[src/rtl/apb_pkg.sv]
// apb_pkg: state encoding and default address-map constants shared by the
// apb_manager_n bridge and its address decoder.
package apb_pkg;

  typedef enum logic [1:0] {
    IDLE,
    SETUP,
    ACCESS,
    DERR
  } apb_state_e;

  localparam logic [31:0] DEF_BASE_ADDR = 32'h1000_0000;
  localparam int unsigned DEF_SUB_SHIFT = 12;

endpackage

[src/rtl/apb_addr_decoder.sv]
// apb_addr_decoder: maps a request address onto one of NUM_SUB equal windows
// starting at BASE_ADDR; purely combinational.
module apb_addr_decoder
  import apb_pkg::*;
#(
  parameter int unsigned       NUM_SUB   = 4,
  parameter int unsigned       ADDR_W    = 32,
  parameter logic [ADDR_W-1:0] BASE_ADDR = ADDR_W'(DEF_BASE_ADDR),
  parameter int unsigned       SUB_SHIFT = DEF_SUB_SHIFT
) (
  input  logic [ADDR_W-1:0]  addr,
  output logic               hit,
  output logic [NUM_SUB-1:0] sel
);

  // One extra bit so a region ending exactly at the top of the address space
  // cannot wrap to zero.
  localparam logic [ADDR_W:0] REGION_SIZE = (ADDR_W + 1)'(NUM_SUB) << SUB_SHIFT;

  logic [ADDR_W-1:0] offset;

  // NOTE: every output of a combinational block is assigned on every path,
  // otherwise synthesis infers a latch to hold the old value.
  always_comb begin
    offset = addr - BASE_ADDR;
    hit    = (addr >= BASE_ADDR) && ({1'b0, offset} < REGION_SIZE);
    sel    = hit ? (NUM_SUB'(1) << (offset >> SUB_SHIFT)) : '0;
  end

endmodule

[src/rtl/apb_manager_n.sv]
// apb_manager_n: bridges a single-outstanding processor request port onto an
// APB bus with NUM_SUB subordinates. Define APB_TIMEOUT_EN to abort stalled accesses.
module apb_manager_n
  import apb_pkg::*;
#(
  parameter int unsigned       NUM_SUB     = 4,
  parameter int unsigned       ADDR_W      = 32,
  parameter int unsigned       DATA_W      = 32,
  parameter logic [ADDR_W-1:0] BASE_ADDR   = ADDR_W'(DEF_BASE_ADDR),
  parameter int unsigned       SUB_SHIFT   = DEF_SUB_SHIFT,
  parameter int unsigned       TIMEOUT_CYC = 16
) (
  input  logic                      PCLK,
  input  logic                      PRESET,
  output logic [ADDR_W-1:0]         PADDR,
  output logic                      PWRITE,
  output logic                      PENABLE,
  output logic [DATA_W-1:0]         PWDATA,
  output logic [NUM_SUB-1:0]        PSEL,
  input  logic [NUM_SUB*DATA_W-1:0] PRDATA,
  input  logic [NUM_SUB-1:0]        PREADY,
  input  logic [NUM_SUB-1:0]        PSLVERR,
  input  logic                      transfer,
  input  logic                      write,
  input  logic [ADDR_W-1:0]         addr,
  input  logic [DATA_W-1:0]         wdata,
  output logic [DATA_W-1:0]         rdata,
  output logic                      ready,
  output logic                      error,
  output logic                      busy
);

  apb_state_e         state;
  logic               dec_hit;
  logic [NUM_SUB-1:0] dec_sel;
  logic               sub_ready;
  logic               sub_err;
  logic [DATA_W-1:0]  sub_rdata;

  apb_addr_decoder #(
    .NUM_SUB   (NUM_SUB),
    .ADDR_W    (ADDR_W),
    .BASE_ADDR (BASE_ADDR),
    .SUB_SHIFT (SUB_SHIFT)
  ) u_decoder (
    .addr (addr),
    .hit  (dec_hit),
    .sel  (dec_sel)
  );

  // PSEL is the registered one-hot select, so it masks off every other subordinate.
  always_comb begin
    sub_ready = |(PREADY & PSEL);
    sub_err   = |(PSLVERR & PSEL);
    sub_rdata = '0;
    for (int i = 0; i < NUM_SUB; i++) begin
      if (PSEL[i]) sub_rdata = sub_rdata | PRDATA[i*DATA_W +: DATA_W];
    end
  end

`ifdef APB_TIMEOUT_EN
  localparam int unsigned TO_W = ($clog2(TIMEOUT_CYC + 1) > 5) ? $clog2(TIMEOUT_CYC + 1) : 5;
  logic [TO_W-1:0] to_cnt;
`endif

  // NOTE: sequential state uses non-blocking assignments so every register
  // samples pre-edge values regardless of statement order.
  always_ff @(posedge PCLK) begin
    if (!PRESET) begin
      state   <= IDLE;
      PSEL    <= '0;
      PENABLE <= 1'b0;
      PWRITE  <= 1'b0;
      PADDR   <= '0;
      PWDATA  <= '0;
      rdata   <= '0;
      ready   <= 1'b0;
      error   <= 1'b0;
      busy    <= 1'b0;
`ifdef APB_TIMEOUT_EN
      to_cnt  <= '0;
`endif
    end else begin
      ready <= 1'b0;
      error <= 1'b0;
      unique case (state)
        IDLE: begin
          if (transfer) begin
            busy   <= 1'b1;
            PWRITE <= write;
            PADDR  <= addr;
            PWDATA <= wdata;
            if (dec_hit) begin
              PSEL  <= dec_sel;
              state <= SETUP;
`ifdef APB_TIMEOUT_EN
              to_cnt <= '0;
`endif
            end else begin
              state <= DERR;
            end
          end
        end
        SETUP: begin
          PENABLE <= 1'b1;
          state   <= ACCESS;
        end
        ACCESS: begin
          if (sub_ready) begin
            PSEL    <= '0;
            PENABLE <= 1'b0;
            ready   <= 1'b1;
            error   <= sub_err;
            rdata   <= PWRITE ? '0 : sub_rdata;
            busy    <= 1'b0;
            state   <= IDLE;
          end
`ifdef APB_TIMEOUT_EN
          else if (to_cnt == TO_W'(TIMEOUT_CYC - 1)) begin
            PSEL    <= '0;
            PENABLE <= 1'b0;
            ready   <= 1'b1;
            error   <= 1'b1;
            rdata   <= '0;
            busy    <= 1'b0;
            state   <= IDLE;
          end else begin
            to_cnt <= to_cnt + TO_W'(1);
          end
`endif
        end
        DERR: begin
          ready <= 1'b1;
          error <= 1'b1;
          rdata <= '0;
          busy  <= 1'b0;
          state <= IDLE;
        end
      endcase
    end
  end

endmodule

[config.mk]
export PLATFORM = ihp-sg13g2
export DESIGN_NAME = apb_manager_n
export DESIGN_NICKNAME = d
export VERILOG_FILES = /design/src/rtl/apb_pkg.sv /design/src/rtl/apb_addr_decoder.sv /design/src/rtl/apb_manager_n.sv
export SDC_FILE = /design/constraint.sdc
export NUM_CORES = 1
export LEC_CHECK = 0
export ABC_CLOCK_PERIOD_IN_PS = 1300
export BUFFER_PORTS_ARGS = -buffer_cell sg13g2_buf_4
export CORE_ASPECT_RATIO = 1.5
export CORE_MARGIN = 20
export CORE_UTILIZATION = 47
export DETAILED_ROUTE_END_ITERATION = 12
export PLACE_DENSITY = 0.79
export SYNTH_ARGS = -nofsm -noshare
export SYNTH_HDL_FRONTEND = slang
export SYNTH_SLANG_ARGS = --single-unit
[constraint.sdc]
create_clock -name PCLK -period 1.3 [get_ports PCLK]
set_input_delay 0.13 -clock PCLK [delete_from_list [all_inputs] [get_ports PCLK]]
set_output_delay 0.13 -clock PCLK [all_outputs]
set_load 0.05 [all_outputs]
* Word level (Yosys, flattened, before mapping) *
Cells that the tools add are included.

storage, ports and cells
  output and inout bits = 105
  input port bits = 204
  register bits = 107

operators by class
  mux-type cells = 23
  order comparisons = 2
  bitwise operators = 5
  add/subtract/negate cells = 1
  equal/unequal tests = 6
  shifts and indexed selects = 1
  reductions and logical operators = 14

operators with widths
  operator                                                             count
  two-way mux 32 bit                                                   6
  OR 32 bit                                                            3
  case mux 32 bit (2 select lines)                                     1
  greater-or-equal comparator 32 x 29 -> 1 bit, second input constant  1
  < comparator 32 x 15 -> 1 bit, second input constant                 1
  subtractor 32 x 29 -> 32 bit, second input constant                  1
  left shift 1 x 20 -> 4 bit, first input constant                     1
  two-way mux 4 bit                                                    3
  bitwise AND 4 bit                                                    2
  case mux 2 bit (4 select lines)                                      1
  case mux 4 bit (2 select lines)                                      1
  AND reduction 2 bit                                                  4
  OR reduction 4 bit                                                   2
  two-way mux 2 bit                                                    3
  != test 2 bit, second input constant                                 3
  case mux 1 bit (2 select lines)                                      3
  nonzero test 2 bit                                                   3
  == test 2 bit, second input constant                                 2
  two-way mux 1 bit                                                    4
  AND reduction 4 bit                                                  1
  case mux 1 bit (3 select lines)                                      1
  AND reduction 3 bit                                                  1
  nonzero test 3 bit                                                   1
  == test 2 x 1 -> 1 bit, second input constant                        1
  2 further kinds                                                      2

* Depth between registers and ports, before layout *
Gate-level depths: netlist (run 1).

  word-level depth = 10
  gate-level depth with buffers = 9

* By module *
From an unflattened synthesis (run 1), not the netlist that was laid out.

second synthesis, totals
  cell total of the unflattened synthesis = 615
  area total of the unflattened synthesis = 9835.0 µm²

by module, submodules not included
  module            area an instance (µm²)  cells an instance  times used
  apb_manager_n     9688.1                  600                1
  apb_addr_decoder  147.0                   15                 1

* Least setup slack after synthesis (run 1) *
OpenSTA, ideal clock, no wires.

  kind = register to register
  from = register PSEL[2]
  to = register rdata[10]
  cell stages (with the launch flop) = 10
  library setup time = 0.126 ns
  clock period less this slack = 1.236 ns
  path buffers = 4
  setup slack = 0.064 ns
  arrival time = 1.110 ns
  cells stage by stage = dfrbpq_1 > buf_2 > a22oi_1 > nand2_1 > o21ai_1 > buf_1 > buf_8 > buf_4 > nand2_1 > a21oi_1

on the way
  cells in the longest elaborated chain, start to end = 6
  elaborated cells on any way between the ends = 10

ends and longest elaborated chain
  element                           line                  source
  start, declared                   apb_manager_n.sv:19   output logic [NUM_SUB-1:0] PSEL,
  start signal, assigned            apb_manager_n.sv:94   PSEL <= dec_sel;
  two-way mux 32 bit                apb_manager_n.sv:57   if (PSEL[i]) sub_rdata = sub_rdata | PRDATA[i*DATA_W +: DATA_W];
  OR 32 bit                         apb_manager_n.sv:57
  two-way mux 32 bit                apb_manager_n.sv:57
  two-way mux 32 bit                apb_manager_n.sv:114  rdata <= PWRITE ? '0 : sub_rdata;
  two-way mux 32 bit                apb_manager_n.sv:109  if (sub_ready) begin
  case mux 32 bit (2 select lines)  apb_manager_n.sv:86   unique case (state)
  end signal, assigned              apb_manager_n.sv:114
  end, declared                     apb_manager_n.sv:27   output logic [DATA_W-1:0] rdata,

Parallel ways exist; a longest one is shown, timed or not. The select of a mux whose other input is x is not followed.
A chain may end at the register's enable or synchronous reset.

* Worst setup path after layout (run 1) *
  from = register PSEL[0]
  to = register rdata[23]

on the way
  cells in the longest elaborated chain, start to end = 10
  elaborated cells on any way between the ends = 14

ends and longest elaborated chain
  element                           line
  two-way mux 32 bit                apb_manager_n.sv:57
  OR 32 bit                         apb_manager_n.sv:57
  two-way mux 32 bit                apb_manager_n.sv:57
  OR 32 bit                         apb_manager_n.sv:57
  two-way mux 32 bit                apb_manager_n.sv:57
  OR 32 bit                         apb_manager_n.sv:57
  two-way mux 32 bit                apb_manager_n.sv:57
  two-way mux 32 bit                apb_manager_n.sv:114
  two-way mux 32 bit                apb_manager_n.sv:109
  case mux 32 bit (2 select lines)  apb_manager_n.sv:86

Parallel ways exist; a longest one is shown, timed or not. The select of a mux whose other input is x is not followed.

==> summary by stage, run 1 <==
Outcome
The run finished, with violations left. The checks that failed: max-fanout violations.

Global routing
In the global route stage, Metal3 resource usage came out at 0.187. The total global routing track utilization is 0.126. Entering global routing, the biggest net connects 17 pins. In the global route stage, Metal4 resource usage came out at 0.00581.

The number of global-route vias before repair is 6237. The busiest layer in global routing is Metal2. The first global-routing pass estimated between 40000 and 50000 µm of wire. The Metal2 track demand over resource in global routing is 0.323.

The initial antenna violation count is 0. For this run the aggregate overflow at the end of global routing stands at 0.

STA
The setup TNS is 0 ns. The final setup skew is 0.0163 ns. The worst slew margin relative to its limit is 0.872. For the pin with the worst max-slew slack, the measured transition is 0.320 ns. The number of hold-slack violations in the final timing report is 0. The number of max-fanout violations in the final report came to 1. The clock period could shrink to 1.19 ns. The count of final max-slew check failures came to 0. Setup violations remaining at the end of the flow were counted as 0. Setup slack on the critical path of the routed design comes to 0.112 ns.

Static timing analysis puts the maximum clock frequency at approximately 0.84 GHz. Dividing the final minimum period by the clock period gives 0.914. Hold timing on the final database bottoms out at a slack of 0.0138 ns.

Synthesis
Of the synthesized area, sequential elements account for 0.537. The synthesized area per cell is 15.9 µm². After synthesis, the most frequently instantiated cells are a21oi_1, dfrbpq_1, nand2_1. In the synthesized netlist, the number of instances is 613. a21oi_1 is the most common cell in the netlist. The count of synthesis-stage warnings from yosys is 1. The primary flip-flop cell chosen by synthesis mapping is dfrbpq_1. Synthesis instantiated 27 different standard cells from the library. The flip-flop and latch count after synthesis is 107.

Summed over all instances, the cell type with the most area after synthesis is dfrbpq_1. The share of synthesized area in the top cell type comes to 0.537. Yosys attributes the largest share of cell area to dfrbpq_1, a21oi_1, nand2_1.

The cell area that synthesis handed to floorplanning was just under 0.01 mm².

Drt
The routed via count divided by cell count is 5.79. The number of nets with antenna violations after detailed routing is 0. In this run, the number of DRC markers left after iteration 0 of detailed routing was 499.

For this run, design rule violations remaining after detail routing come to 0. The pre-antenna-repair detailed-routing pass consisted of 4 iterations. The aggregate routed wire length is 33600 µm.

The total number of vias is about 6500. After detailed routing, the average wire length per cell comes to 30.0 µm.

Finish
The layout has 725 filler cells. The number of antenna diodes in the final layout is 0. The finished layout holds 1122 standard cells, fillers aside.

In the final layout, the share of cells above drive strength 1 is 0.320. The register cell area after layout is 0.00524 mm². Once layout is complete, the utilization of the core stands at 0.838. The area of the multi-input gates is slightly below 0.004 mm².

After the last flow step, the layout net total stands at 1323. The area growth from synthesis to layout is 71.0%. The finished cells cover between 0.015 and 0.02 mm².

Clocking
Clock tree synthesis found a total of 107 sinks. TritonCTS built the clock tree. The later pin in the worst-skew pair is clocked with a latency of just over 0.3 ns.

The clock-pin slew on the worst setup and hold paths is 0.03 ns. The clock tree synthesis step divided the H-tree into 4 levels. The clock root buffer master is buf_8.

The CTS buffer count is 17. The clock passes through at most 2 buffers.

Floorplan
The tap cell count is 0. The floorplan step defined a die boundary enclosing 0.0341 mm². The die boundary height is 217 µm. The number of standard-cell rows in the floorplan is 45.

309 I/O pins were placed. The die is 158 µm wide. The core region is 0.0199 mm². For this configuration, the core starts out at a cell density of 0.490.

Pwr
The power density normalized to cell area is roughly 520 mW/mm². For this design the static power due to leakage is 371 nW. The overall power of the completed layout is 8.67 mW. The worst-case IR drop observed on VDD is about 6900 µV.

Setup path
Counting cells, the worst reg-to-reg path comes to 8. The most critical setup path has its endpoint at rdata[23]. The terminus of the critical flop-to-flop path is rdata[23]. In this run the critical register-to-register path is launched from PSEL[0].

The launching element of the worst setup path is PSEL[0]. The worst-path maximum fanout is 7. Setup slack on the worst reg-to-reg path comes out at 0.11 ns.

The kind of start point of the critical path is a flip-flop. Data arrives at the worst endpoint at approximately 1.4 ns. The endpoint type of the worst setup path is a flip-flop. STA puts the critical path data required time at 1.47 ns. The start-to-end type of the worst setup path is flip-flop to flip-flop.

Placed design
The number of cells in the design after placement is 1059. In this run the tool buffered the top-level ports with 308 buffer cells. The pre-CTS setup slack is 0.00727 ns. At the end of routability-driven placement, the weighted congestion stood at 0.585. The sum of net half-perimeters after detailed placement is 26700 µm. In this run the cell area measured after placement is 0.0152 mm².

Run
The number of violations of the max-capacitance limit is 0.

Hold path
The worst min-delay path class is input pin to flip-flop.
layout by cell type (no fill, tap or decap), types with 2 or more instances in the layout:
master / netlist / routed
nor2_1: 8 / 8
nand3b_1: 2 / 2
buf_8: 1 / 4
buf_2: 13 / 24
tiehi: 1 / 107
nand2_2: 0 / 2
nor3_1: 2 / 2
a21oi_1: 130 / 130
a22oi_1: 69 / 69
o21ai_1: 8 / 8
buf_1: 44 / 69
nand2b_1: 31 / 31
nor4_2: 2 / 2
dfrbpq_1: 107 / 107
inv_1: 6 / 11
nand3_1: 68 / 68
buf_16: 0 / 16
nor4_1: 2 / 2
dlygate4sd3_1: 0 / 38
nand2_1: 105 / 103
buf_4: 5 / 310
what timing repair did:
item,CTS,global route
setup buffers,0,3
endpoints found under the setup margin,1,37
gates resized for setup,1,18
endpoints found under the hold margin,27,11
pin swaps,0,3
hold buffers,27,11
cell families (layout without fill, tap and decap cells):
family | count (synthesis) | after routing | share of synthesized area
DFF | 107 | 107 | 0.537
muxes | 1 | 1 | 0.00186
buffers and inverters | 69 | 472 | 0.0580
other | 1 | 107 | 0.000744
xor gates and xnor gates | 1 | 1 | 0.00149
and+or+nand+nor | 225 | 225 | 0.193
AOI/OAI and AO/OA | 209 | 209 | 0.208
layer usage:
metal / wire length [µm] / part of all wire
Metal2: 17400 / 0.52
Metal3: 14400 / 0.43
Metal4: 1850 / 0.055
Metal5: 18 / 0.00054
sequential cells by signal, summed over array words and instances, names as in the netlist:
signal,flops
PADDR,32
PENABLE,1
PSEL,4
PWDATA,32
PWRITE,1
busy,1
error,1
rdata,32
ready,1
state,2
critical path: stages (launching register included):
cell      delay [ns]
dfrbpq_1        0.17
a22oi_1         0.14
nand2_2         0.10
o21ai_1         0.17
buf_2           0.15
buf_1           0.09
buf_1           0.09
nand2_1         0.07
a21oi_1         0.08
cell type report:
type / instances / area share
clock buffers: 17 / 0.0449
clock inverters: 5 / 0.00163
inverters: 6 / 0.00196
multi-input cells: 436 / 0.237
flip-flops and latches: 107 / 0.314
tie cells: 107 / 0.0465
repair buffers: 444 / 0.354
worst min-delay path by stage:
stage / startpoint / endpoint / slack (ns) / cells after the start
global route: wdata[19] / PWDATA[19] / 0.004 / 3
CTS: wdata[20] / PWDATA[20] / 0.0007 / 3
global placement: PADDR[7] / PADDR[7] / 0.29 / 2
detailed placement: PWDATA[15] / PWDATA[15] / 0.29 / 2
finish: wdata[29] / PWDATA[29] / 0.01 / 3
floorplan: addr[12] / PSEL[1] / 0.23 / 2
power by group:
group	switching, mW	internal, mW	total [mW]
clock network	0.966	1.86	2.82
registers	0.0528	4.61	4.67
logic	0.598	0.581	1.18
total	1.62	7.05	8.67
Note: power is estimated with default switching activity, not from simulation.
==> run 2: changes to the inputs <==
PLACE_DENSITY = 0.88   (was 0.79)
==> summary by stage, run 2 (synthesis results as in run 1) <==
Pwr
Dividing total power by cell area gives a power density of between 500 and 600 mW/mm². The total leakage power is roughly 380 nW. The logic gate share of total power is 0.134.

The share of total power in the clock network is 0.325. The proportion of total power due to net switching is 0.186. The internal power of the cells totals roughly 7 mW.

The overall power of the completed layout is 8.63 mW. VDD sags by at most 24100 µV. The net switching power is 1.61 mW. The proportion of power drawn by flip-flops and latches is 0.541.

Hold path
The tightest min-delay check is of the input pin to flip-flop type.

Global routing
For this run the aggregate overflow at the end of global routing stands at 0. The number of global-route vias before repair was between 6000 and 7000. The initial antenna violation count is 0. The maximum number of pins on one net before global-route repair is 17. The wire length of the first global-routing pass is about 48000 µm.

The total global routing track utilization is 0.128.

Placed design
The cell area after placement is 0.0153 mm². The pre-CTS setup slack is -0.0472 ns. After detailed placement, the design holds a cell count of 1057. The congestion estimate from routability-driven global placement came to 0.611. The sum of net half-perimeters after detailed placement is 26300 µm. The count of buffers added on input and output ports is 308.

Clocking
The count of clock tree sinks is 107. The number of buffers on the longest clock path is 2. The clock-pin slew on the worst setup and hold paths is 0.03 ns. The number of levels in the clock H-tree is 4. The clock root buffer master is buf_8. The TritonCTS clock tree is done. Buffers inserted during clock tree synthesis total 17.

The latest clock arrival within the worst-skew pair is ~0.3 ns.

Outcome
The flow ran to the end, but the final reports show violations. The checks that failed: max-fanout violations.

Setup path
The kind of cell adding the most delay to the critical path is compound AO/OA/AOI/OAI gates. Together, buffers and inverters on the worst path number 3. The worst setup path is captured at a flip-flop. The maximum cell stage delay along the critical path is 0.20 ns. The arrival time at the worst endpoint is 1.42 ns. The worst setup path is launched from a flip-flop. The largest individual stage delay along the critical path comes from the cell dfrbpq_1. The worst setup path is of the flip-flop to flip-flop kind. Of all nets on the critical path, the largest fanout is 8.

The data required time of the worst path is ~1.5 ns. The signal on the critical path passes through a22oi_1 -> nand2_2 -> o21ai_1 -> buf_8 -> buf_4 -> buf_1 -> nand2_1 -> a21oi_1.

Run
The number of violations of the max-capacitance limit is 0.

STA
Across all setup checks in the final design, the least slack found is 0.0532 ns. The peak clock frequency supported by timing is 0.802 GHz. The number of hold-slack violations in the final timing report came to 0. The worst-case hold slack is 0.0157 ns. The number of max-fanout violations in the final report is 1. The final critical delay including setup and external delays is 1.25 ns. On the final layout, the worst clock skew is about 0.01 ns. The final clock period utilization by the worst path is 0.959. The final-report setup violation count is 0. The count of final max-slew check failures is 0. For the pin with the worst max-slew slack, the measured transition is 0.306 ns.

The setup TNS is 0 ns. Measured against its own limit, the worst slew margin works out to 0.878.

Floorplan
The number of standard-cell rows in the floorplan is 45. The floorplan step defined a core boundary enclosing 0.0199 mm². From left edge to right edge, the die measures 158 µm. The die outline area is around 0.034 mm².

The die boundary height is 217 µm. For this floorplan the total number of well-tap instances is 0. The number of top-level design ports is 309. The initial core utilization is 0.490.

Drt
The routed layout has 6369 vias. After the first detailed-routing iteration, the DRC count stood at 453. The routed length per instance is 31.0 µm. The number of nets with antenna violations after detailed routing is 0. Wires add up to 34100 µm. In the routed design, unresolved DRC markers number 0.

The routed via count divided by cell count is ~5.8. The pre-antenna-repair detailed-routing pass consisted of 4 iterations.

Finish
Registers take 0.00524 mm². The finished cells cover 0.0164 mm². Measured on the finished design, the core utilization comes to 0.823. For this run, the post-layout net count is ~1300. The largest registers in the layout are PADDR x32, PWDATA x32, rdata x32. Leaving out fill and tap cells, the most frequent cells in the layout are buf_4, a21oi_1, dfrbpq_1, tiehi, nand2_1. Of the cells placed in the final design, the portion with a size suffix greater than 1 is 0.326. The final non-filler cell total is 1100. The library cell used most frequently in the layout, excluding fill and tap cells, is buf_4. The number of diodes is 0. The synthesis-to-layout area growth is 67.9%. The fill cell instance count of the final layout is 752. The multi-input combinational cells in the finished layout cover a total of 0.00395 mm².
==> run 2: cell types whose count changed in the layout (fill, tap and decap cells not counted), sizes merged <==
cell / previous run / this run
dlygate4sd3: 38 / 20
buf: 423 / 419
==> run 2: layout make-up <==
type	count	share of cell area
clock buffer	17	0.0457
tie	107	0.0474
inverter	6	0.00199
clock inverter	5	0.00166
multi-input combinational	436	0.241
sequential	107	0.320
timing repair buffer	422	0.342
==> run 2: worst paths after layout <==
check | start | to | slack (ns) | cells after the start
setup / recovery | PSEL[0] | rdata[15] | 0.05 | 8
hold / removal | wdata[31] | PWDATA[31] | 0.02 | 3
setup reg to reg | PSEL[0] | rdata[15] | 0.05 | 8
hold reg to reg | rdata[5] | rdata[5] | 0.30 | 2
==> run 2: per-layer routing <==
metal / vias to the layer above / routed length [µm] / global-route usage / part of all wire
Metal2: 2954 / 17100 / 0.322 / 0.50
Metal4: 4 / 2030 / 0.00710 / 0.059
Metal3: 287 / 15000 / 0.196 / 0.44
Metal5: - / 18 / 0 / 0.00053
Metal1: 3124 / - / - / -
==> run 2: repair_timing <==
| item | CTS | global route |
|---|---|---|
| endpoints found under the setup margin | 1 | 16 |
| hold buffers | 19 | 1 |
| setup buffers | 0 | 1 |
| pin swaps | 0 | 2 |
| resized for setup | 1 | 10 |
| endpoints found under the hold margin | 19 | 1 |
==> run 2: power by group through the flow <==
stage | Sequential, mW | Combinational (mW) | Clock [mW]
CTS | 4.66 | 1.12 | 2.84
global placement | 4.70 | 1.06 | 0
detailed placement | 4.70 | 1.07 | 0
global route | 4.68 | 1.23 | 2.97
finish | 4.67 | 1.16 | 2.80
floorplan | 4.88 | 0.268 | 0
==> run 2: worst register-to-register path, stage by stage, from the launching register on <==
cell      delay [ns]
dfrbpq_1        0.20
a22oi_1         0.15
nand2_2         0.10
o21ai_1         0.17
buf_8           0.12
buf_4           0.11
buf_1           0.12
nand2_1         0.08
a21oi_1         0.08
